### src/rtl/i_seq_monitor.sv
// i_seq_monitor: passive checker for the inc/dec count buses of i_counter_top.
// Follows the loop inc 0..INC_MAX, dec DEC_START..0, back to 0/0, counts completed
// loops and latches a sticky error code on the first illegal transition.
// Optional stall detection is built only when SEQ_MON_STALL_EN is defined.
//
// state  | meaning
// -------+-------------------------------------------------------------
// S_IDLE | after reset, waiting for inc==0 && dec==0
// S_RISE | inc climbing toward INC_MAX, dec held at 0
// S_FALL | inc parked at INC_MAX, dec falling from DEC_START to 0
// S_ERR  | illegal transition seen; absorbing until RST
module i_seq_monitor #(
  parameter int W         = 8,
  parameter int INC_MAX   = 6,
  parameter int DEC_START = 3,
  parameter int CNT_W     = 16,
  parameter int TIMEOUT   = 64
) (
  input  logic             CLK,
  input  logic             RST,
  input  logic             CE,
  input  logic [W-1:0]     inc,
  input  logic [W-1:0]     dec,
  output logic [1:0]       phase,
  output logic [CNT_W-1:0] cycles,
  output logic             done,
  output logic             err,
  output logic [1:0]       err_code
);

  typedef enum logic [1:0] {
    S_IDLE = 2'd0,
    S_RISE = 2'd1,
    S_FALL = 2'd2,
    S_ERR  = 2'd3
  } state_t;

  localparam logic [W-1:0] INC_MAX_V   = W'(INC_MAX);
  localparam logic [W-1:0] DEC_START_V = W'(DEC_START);

  state_t           state_q, state_d;
  logic [W-1:0]     pinc_q, pdec_q;
  logic [CNT_W-1:0] cycles_q, cycles_d;
  logic             done_q, done_d;
  logic             err_q, err_d;
  logic [1:0]       err_code_q, err_code_d;

  logic inc_chg, dec_chg, unchanged, active;
  logic rise_step, rise_to_fall, fall_step, fall_done;
  logic stall_hit;

  assign inc_chg   = (inc != pinc_q);
  assign dec_chg   = (dec != pdec_q);
  assign unchanged = !inc_chg && !dec_chg;
  assign active    = (state_q == S_RISE) || (state_q == S_FALL);

  // pdec is always 0 while rising, so dec==0 here also means dec did not move
  assign rise_step    = (inc == pinc_q + W'(1)) && (pinc_q < INC_MAX_V) && (dec == '0);
  assign rise_to_fall = (pinc_q == INC_MAX_V) && (inc == INC_MAX_V) &&
                        (pdec_q == '0) && (dec == DEC_START_V);
  assign fall_step    = (pdec_q != '0) && (dec == pdec_q - W'(1)) && (inc == INC_MAX_V);
  assign fall_done    = (pinc_q == INC_MAX_V) && (pdec_q == '0) &&
                        (inc == '0) && (dec == '0);

`ifdef SEQ_MON_STALL_EN
  localparam int SW = $clog2(TIMEOUT + 1);

  logic [SW-1:0] stall_q, stall_d;

  // the TIMEOUT-th enabled tick without movement is the one that trips
  assign stall_hit = active && unchanged && CE && (stall_q == SW'(TIMEOUT - 1));

  // stall timer register
  always_ff @(posedge CLK) begin
    if (RST) stall_q <= '0;
    else     stall_q <= stall_d;
  end
`else
  localparam int unused_timeout = TIMEOUT;
  logic unused_ce;

  assign unused_ce = CE;
  assign stall_hit = 1'b0;
`endif

  // state, history and output registers
  always_ff @(posedge CLK) begin
    if (RST) begin
      state_q    <= S_IDLE;
      pinc_q     <= '0;
      pdec_q     <= '0;
      cycles_q   <= '0;
      done_q     <= 1'b0;
      err_q      <= 1'b0;
      err_code_q <= 2'd0;
    end else begin
      state_q    <= state_d;
      pinc_q     <= inc;
      pdec_q     <= dec;
      cycles_q   <= cycles_d;
      done_q     <= done_d;
      err_q      <= err_d;
      err_code_q <= err_code_d;
    end
  end

  // next-state decision from the current sample against the previous one
  always_comb begin
    state_d = state_q;
    unique case (state_q)
      S_IDLE: begin
        if ((inc == '0) && (dec == '0)) state_d = S_RISE;
      end
      S_RISE: begin
        if (unchanged) begin
          if (stall_hit) state_d = S_ERR;
        end else if (rise_step) begin
          state_d = S_RISE;
        end else if (rise_to_fall) begin
          state_d = S_FALL;
        end else begin
          state_d = S_ERR;
        end
      end
      S_FALL: begin
        if (unchanged) begin
          if (stall_hit) state_d = S_ERR;
        end else if (fall_step) begin
          state_d = S_FALL;
        end else if (fall_done) begin
          state_d = S_RISE;
        end else begin
          state_d = S_ERR;
        end
      end
      S_ERR: begin
        state_d = S_ERR;
      end
      default: begin
        state_d = S_ERR;
      end
    endcase
  end

  // loop counter, done pulse, error latch and stall timer next values
  always_comb begin
    cycles_d   = cycles_q;
    done_d     = 1'b0;
    err_d      = err_q;
    err_code_d = err_code_q;
    if (active && (state_d == S_ERR)) begin
      err_d = 1'b1;
      // a stall can only trip on an unchanged sample, so step errors win by construction
      if (!unchanged) err_code_d = inc_chg ? 2'd1 : 2'd2;
      else            err_code_d = 2'd3;
    end
    if ((state_q == S_FALL) && (state_d == S_RISE)) begin
      done_d   = 1'b1;
      cycles_d = cycles_q + CNT_W'(1);
    end
`ifdef SEQ_MON_STALL_EN
    stall_d = '0;
    if (active && unchanged && (state_d != S_ERR))
      stall_d = CE ? stall_q + SW'(1) : stall_q;
`endif
  end

  assign phase    = state_q;
  assign cycles   = cycles_q;
  assign done     = done_q;
  assign err      = err_q;
  assign err_code = err_code_q;

endmodule

### config.mk
export PLATFORM = asap7
export DESIGN_NAME = i_seq_monitor
export DESIGN_NICKNAME = d
export VERILOG_FILES = /design/src/rtl/i_seq_monitor.sv
export SDC_FILE = /design/constraint.sdc
export NUM_CORES = 1
export LEC_CHECK = 0
export BUFFER_PORTS_ARGS = -buffer_cell BUFx4_ASAP7_75t_R
export CAP_MARGIN = 40
export CORE_ASPECT_RATIO = 0.7
export CORE_MARGIN = 1.5
export CORE_UTILIZATION = 45
export CORNER = BC
export CTS_BUF_LIST = BUFx4_ASAP7_75t_R
export CTS_CLUSTER_DIAMETER = 5
export DETAILED_ROUTE_END_ITERATION = 7
export PLACE_DENSITY = 0.68
export REMOVE_ABC_BUFFERS = 1
export SLEW_MARGIN = 20
export SYNTH_ARGS = -nofsm -noshare
export SYNTH_HDL_FRONTEND = slang
export SYNTH_SLANG_ARGS = --single-unit
### constraint.sdc
# times in ps, capacitances in fF
create_clock -name CLK -period 629 [get_ports CLK]
set_input_delay 62.9 -clock CLK [delete_from_list [all_inputs] [get_ports CLK]]
set_output_delay 62.9 -clock CLK [all_outputs]
set_load 2 [all_outputs]
==> results of run 1 <==
[layer usage]
metal	part of all wire, %	wire length (µm)	vias to the layer above
M7	0	0	-
M6	0	0	0
M5	3.1	16	0
M4	8.0	41	23
M3	41	213	81
M2	47	242	1083
M1	-	-	889
[synthesized netlist by cell type, types with 3 or more instances]
cell	instances	area [µm²]
OR2x2	4	0.350
OR4x1	7	0.714
DFFHQNx1	38	11.1
AND3x1	13	1.14
AND2x2	31	2.71
XNOR2x2	16	2.57
OA211x2	3	0.350
AO21x1	3	0.262
NOR2x1	10	0.875
XOR2x2	10	1.60
AND4x1	4	0.408
NAND2x1	13	1.14
INVx1	33	1.44
OR3x1	16	1.40
OAI21x1	7	0.816
AOI21x1	6	0.700
AND5x1	5	0.583
BUFx2	5	0.365
OA21x2	6	0.612
[power groups by stage]
stage / Sequential, mW / Clock, mW / Combinational, mW
floorplan: 0.0997 / 0 / 0.0273
global placement: 0.100 / 0 / 0.0368
detailed placement: 0.100 / 0 / 0.0370
CTS: 0.0969 / 0.0520 / 0.0371
global route: 0.0971 / 0.0549 / 0.0388
finish: 0.0969 / 0.0513 / 0.0373
[flip-flops by register name, summed over array words and instances (netlist names)]
register  cells
cycles       16
phase         2
pinc_q        8
err_code      2
pdec_q        8
done          1
err           1
[area by class of cell]
type	instances	area, µm²
multi-input cells	167	18.3
repair buffers	40	4.18
fillers	400	30.0
flip-flops and latches	38	11.1
well taps	50	1.46
clock inverters	2	0.131
clock buffers	5	0.510
inverters	33	1.44
[placed cells by master (no fill, tap or decap), types with 5 or more instances in the layout]
| cell type | instances |
|---|---|
| AND2x2 | 31 |
| AND3x1 | 13 |
| AND5x1 | 5 |
| AOI21x1 | 6 |
| BUFx4 | 44 |
| DFFHQNx1 | 38 |
| INVx1 | 33 |
| NAND2x1 | 13 |
| NOR2x1 | 10 |
| OA21x2 | 6 |
| OAI21x1 | 7 |
| OR3x1 | 16 |
| OR4x1 | 7 |
| XNOR2x2 | 16 |
| XOR2x2 | 10 |
[metrics by stage]
stage               cell area, µm²  std cells  hold slack (ps)
finish                        37.1        335             32.9
global route                  37.1        335             31.7
CTS                           36.9        334             32.5
detailed placement            36.3        327             36.4
global placement              36.3        327             36.2
floorplan                     30.8        238             35.0
[worst reg2reg max path, delay by kind of cell, from the launching register on]
kind          cells  stage delay [ps]
flops             1               54
buf+inv           1               15
xor+xnor          1               18
simple gates      6              191
[worst max path at each step]
stage                     startpoint    endpoint  slack, ps
after detailed placement      dec[7]  cycles[15]        331
after floorplan            cycles[0]  cycles[15]        361
after CTS                  pdec_q[1]  cycles[15]        350
after global routing       pdec_q[1]  cycles[15]        341
final                      pdec_q[1]  cycles[15]        349
after global placement        dec[7]  cycles[15]        332
[kinds of logic after synthesis]
| logic type | after synthesis |
|---|---|
| AOI/OAI and AO/OA | 29 |
| and+or+nand+nor | 111 |
| xor gates and xnor gates | 27 |
| buffers and inverters | 38 |
| DFF | 38 |
==> results.json, run 1 <==
{
  "crit_cells": 8,
  "synth_compound_area_share_pct": 10.7,
  "r2r-start": "pdec_q[1]",
  "final_util_pct": 55.3,
  "switching_share_pct": 27.0,
  "hold_viol": 0,
  "std_cell_rows": 25,
  "pwr-share-comb_pct": 20.1,
  "drv_cap": 0,
  "cpLargestDelayFamily": "simple AND/OR/NAND/NOR gates",
  "grt_usage_pct": 5.04,
  "timing.rr.end": "cycles[15]",
  "grt-ovfl-total": 0,
  "drive_gt1_share_pct": 41.8,
  "core-area_um2": 67.1,
  "finalMaxSlewViolations": 0,
  "grt_max_degree": 35,
  "hp-start": "RST",
  "reg2reg_setup_slack_ps": 349,
  "cts-hold-fix-buffers": 0,
  "p_int_mw": 0.135,
  "reg2reg_depth": 8,
  "yosysWarnings": 1,
  "fin_nets": 304,
  "grt_first_pass_wirelength_um": 860,
  "synth_comb_area_leader": "simple AND/OR/NAND/NOR gates",
  "cellLeakagePower_nw": 24.7,
  "clockBufferDepth": 2,
  "drtIter0Drc": 45,
  "status": "finished clean",
  "hold_depth": 2,
  "clk_latency_ps": 42,
  "clock-root-buffer": "BUFx4",
  "async_flop_share_pct": 0,
  "cellPowerDensity_nw_per_um2": 5000,
  "drc": 0,
  "cts_tree": "done",
  "cts_made_buffers": 5,
  "min_path_type": "input port to flop",
  "tightest_slew_ps": 83.7,
  "clock-sinks": 38,
  "die_x_um": 13.0,
  "synth_cell_types": 27,
  "globalRoutem2Util_pct": 12.2,
  "fin_tns_setup_ps": 0,
  "timing.fmax_ghz": 3.57,
  "seqPwrFrac_pct": 52.3,
  "gp_congestion": 0.526,
  "routedWlPerCell_um": 1.53,
  "finalSetupViolCount": 0,
  "rsz0062_at_grt": "no",
  "fin_total_pwr_mw": 0.185,
  "cts.htree.levels": 2,
  "gr-usage-m3_pct": 8.71,
  "ir_drop_uv": 1510,
  "period_needed_ps": 280,
  "setup_ws_ps": 349,
  "synthAdderAreaFrac_pct": 0,
  "ant_nets": 0,
  "synth_ff_type": "DFFHQNx1",
  "dieArea_um2": 129,
  "num_antenna_cells": 0,
  "crit_type": "flop to flop",
  "syn-cell-area_um2": 31.2,
  "place_ws_ps": 331,
  "syn_inst": 243,
  "ys_seq_elements": 38,
  "cp_common_cell": "OR3x1",
  "cts_setup_buffers": 0,
  "routed_wirelength_um": 514,
  "synth_xor_area_share_pct": 13.9,
  "cp_slowest_stage_delay_ps": 54,
  "start_kind": "flop",
  "critical_path.cell_chain": "AND5x2 -> AND5x1 -> INVx1 -> OR5x1 -> OR3x1 -> OR3x1 -> XNOR2x1 -> AND2x4",
  "synthSimpleGateAreaFrac_pct": 34.1,
  "io_buffers": 39,
  "drtPass1Iterations": 2,
  "hold_path_end": "err",
  "clk_pin_slew_ps": 17,
  "busiest_layer": "M2",
  "crit_arrival_ps": 320,
  "m4_usage_pct": 2.26,
  "cts_resized": 0,
  "synth.avg_cell_area_um2": 0.128,
  "grt_pass1_vias": 1985,
  "switchingPower_mw": 0.0500,
  "ys_seq_area_share_pct": 35.5,
  "p_clk_share_pct": 27.6,
  "area_delta_synth_final_pct": 19.0,
  "relSlewSlack_pct": 73.8,
  "end_kind": "flop",
  "critPathBufInv": 1,
  "avgViaCountPerCell": 6.20,
  "dieHeight_um": 9.97,
  "worstPathRequired_ps": 669,
  "routed-via-count": 2076,
  "critPathSlowestCell": "DFFHQNx1",
  "start_util_pct": 46.5,
  "worstPathMaxFanout": 6,
  "period_share_pct": 44.5,
  "skew_ps": 2.36,
  "dp_hpwl_um": 409,
  "pin_count": 41
}
No activity file was read; power rests on OpenSTA's default activity.
==> run 2: changes to the inputs <==
--- a/config.mk
+++ b/config.mk
@@ -14,7 +14,7 @@
 export CTS_BUF_LIST = BUFx4_ASAP7_75t_R
 export CTS_CLUSTER_DIAMETER = 5
 export DETAILED_ROUTE_END_ITERATION = 7
-export PLACE_DENSITY = 0.68
+export PLACE_DENSITY = 0.7
 export REMOVE_ABC_BUFFERS = 1
 export SLEW_MARGIN = 20
 export SYNTH_ARGS = -nofsm -noshare
==> constraint.sdc (replaced) <==
# times in ps, capacitances in fF
create_clock -name CLK -period 230 [get_ports CLK]
set_input_delay 23 -clock CLK [delete_from_list [all_inputs] [get_ports CLK]]
set_output_delay 23 -clock CLK [all_outputs]
set_load 2 [all_outputs]
==> results.json, run 2 (synthesized netlist as in run 1, its figures left out) <==
{
  "status": "finished with violations",
  "violations": "setup timing",
  "final_cell_mix": "BUFx3 (45), BUFx4 (44), DFFHQNx1 (38)",
  "period_share_pct": 102,
  "drv_cap": 0,
  "grt_pass1_vias": 2216,
  "fin_total_pwr_mw": 0.524,
  "grt_usage_pct": 5.53,
  "dp.cells": 366,
  "drtPass1Iterations": 2,
  "rsz0062_at_grt": "yes",
  "drive_gt1_share_pct": 51.0,
  "p_int_mw": 0.384,
  "cts_tree": "done",
  "final_util_pct": 62.0,
  "ir_drop_uv": 3580,
  "io_buffers": 39,
  "avgViaCountPerCell": 5.99,
  "hold_viol": 0,
  "clk_latency_ps": 43,
  "cts_made_buffers": 5,
  "dieHeight_um": 9.97,
  "finalSetupViolCount": 5,
  "end_kind": "flop",
  "period_needed_ps": 235,
  "pwr-share-comb_pct": 23.5,
  "std_cell_rows": 25,
  "clockBufferDepth": 2,
  "reg2reg_setup_slack_ps": -5,
  "fin_tns_setup_ps": -15.2,
  "routed-via-count": 2307,
  "n_fill_cell": 406,
  "finalNonFillerCells": 385,
  "largest_reg_flops": 16,
  "place_area_um2": 39.8,
  "multiInputGateArea_um2": 18.5,
  "grt-ovfl-total": 0,
  "seqPwrFrac_pct": 49.9,
  "cts.htree.levels": 2,
  "timing.fmax_ghz": 4.25,
  "crit_arrival_ps": 267,
  "tightest_slew_ps": 83.4,
  "pin_count": 41,
  "place_ws_ps": -17.1,
  "num_antenna_cells": 0,
  "area_delta_synth_final_pct": 33.4,
  "hold_path_end": "pdec_q[4]",
  "cellLeakagePower_nw": 30.2,
  "drc": 0,
  "clock-root-buffer": "BUFx4",
  "dr_wl_m4_um": 42,
  "min_path_type": "input port to flop",
  "setup_ws_ps": -5.15,
  "hold-worst-slack_ps": 1.71,
  "r2r-start": "pinc_q[5]",
  "die_x_um": 13.0,
  "clk_pin_slew_ps": 17,
  "clock-sinks": 38,
  "hp-start": "dec[4]",
  "p_clk_share_pct": 26.6,
  "fin_nets": 354,
  "reg2reg_depth": 9,
  "skew_ps": 3.13,
  "core-area_um2": 67.1,
  "seqCellArea_um2": 11.1,
  "timing.rr.end": "err_code[0]",
  "grt_max_degree": 20,
  "start_kind": "flop",
  "start_util_pct": 46.5,
  "dp_hpwl_um": 461,
  "hold_depth": 2,
  "crit_type": "flop to flop",
  "drtIter0Drc": 45,
  "final_common_cell": "BUFx3",
  "worstPathMaxFanout": 3,
  "wl_m2_um": 247,
  "final_area_um2": 41.6,
  "switchingPower_mw": 0.141,
  "ant_nets": 0,
  "gp_congestion": 0.510,
  "worstPathRequired_ps": 261,
  "dieArea_um2": 129,
  "cellPowerDensity_nw_per_um2": 12600,
  "routed_wirelength_um": 560,
  "relSlewSlack_pct": 73.9,
  "grt_first_pass_wirelength_um": 940,
  "routedWlPerCell_um": 1.45,
  "finalMaxSlewViolations": 0,
  "route.m3.wl_um": 250,
  "switching_share_pct": 26.8
}
-- run 2: worst max-delay path by stage --
stage | endpoint | cells past startpoint | start | slack (ps)
2_1_floorplan | cycles[15] | 8 | cycles[0] | -38
3_3_place_gp | cycles[7] | 8 | pdec_q[2] | -14
3_5_place_dp | cycles[7] | 8 | pdec_q[2] | -17
4_1_cts | cycles[15] | 8 | pinc_q[3] | -7
5_1_grt | cycles[15] | 8 | cycles[2] | -11
6_report | err_code[0] | 9 | pinc_q[5] | -5
-- run 2: worst max-delay path, cell delays in order (launching register included) --
cell and delay [ps]:
DFFHQNx1 40, BUFx3 15, XNOR2x2 25, OR3x1 20, OA21x2 13, OA21x2 16, OR5x1 35, AO32x1 31
AND4x1 17, AOI211x1 11
-- run 2: power by group through the flow --
stage          combinational (mW)  clock [mW]  sequential (mW)
5_1_grt                     0.128       0.148            0.262
4_1_cts                     0.123       0.142            0.262
3_5_place_dp                0.119           0            0.270
2_1_floorplan              0.0748           0            0.273
3_3_place_gp                0.118           0            0.270
6_report                    0.123       0.140            0.261
-- run 2: metal layers --
layer | global-route usage, % | share of wire, %
M7 | 0 | 0
M6 | 0 | 0
M5 | 1.67 | 3.6
M4 | 2.20 | 7.5
M3 | 10.4 | 45
M2 | 12.7 | 44
-- run 2: area by class of cell --
type / instances / area share (%)
Clock buffer: 5 / 1.23
Clock inverter: 2 / 0.315
Inverter: 33 / 3.50
Multi-Input combinational cell: 167 / 44.4
Sequential cell: 38 / 26.6
Tap cell: 50 / 3.50
Timing Repair Buffer: 90 / 20.4
-- run 2: what timing repair did --
action | CTS | global route
setup endpoints to repair | 9 | 9
resized for setup | 1 | 1
hold buffers | 3 | 1
pin swaps | 10 | 3
endpoints found under the hold margin | 6 | 1
setup buffers | 6 | 2
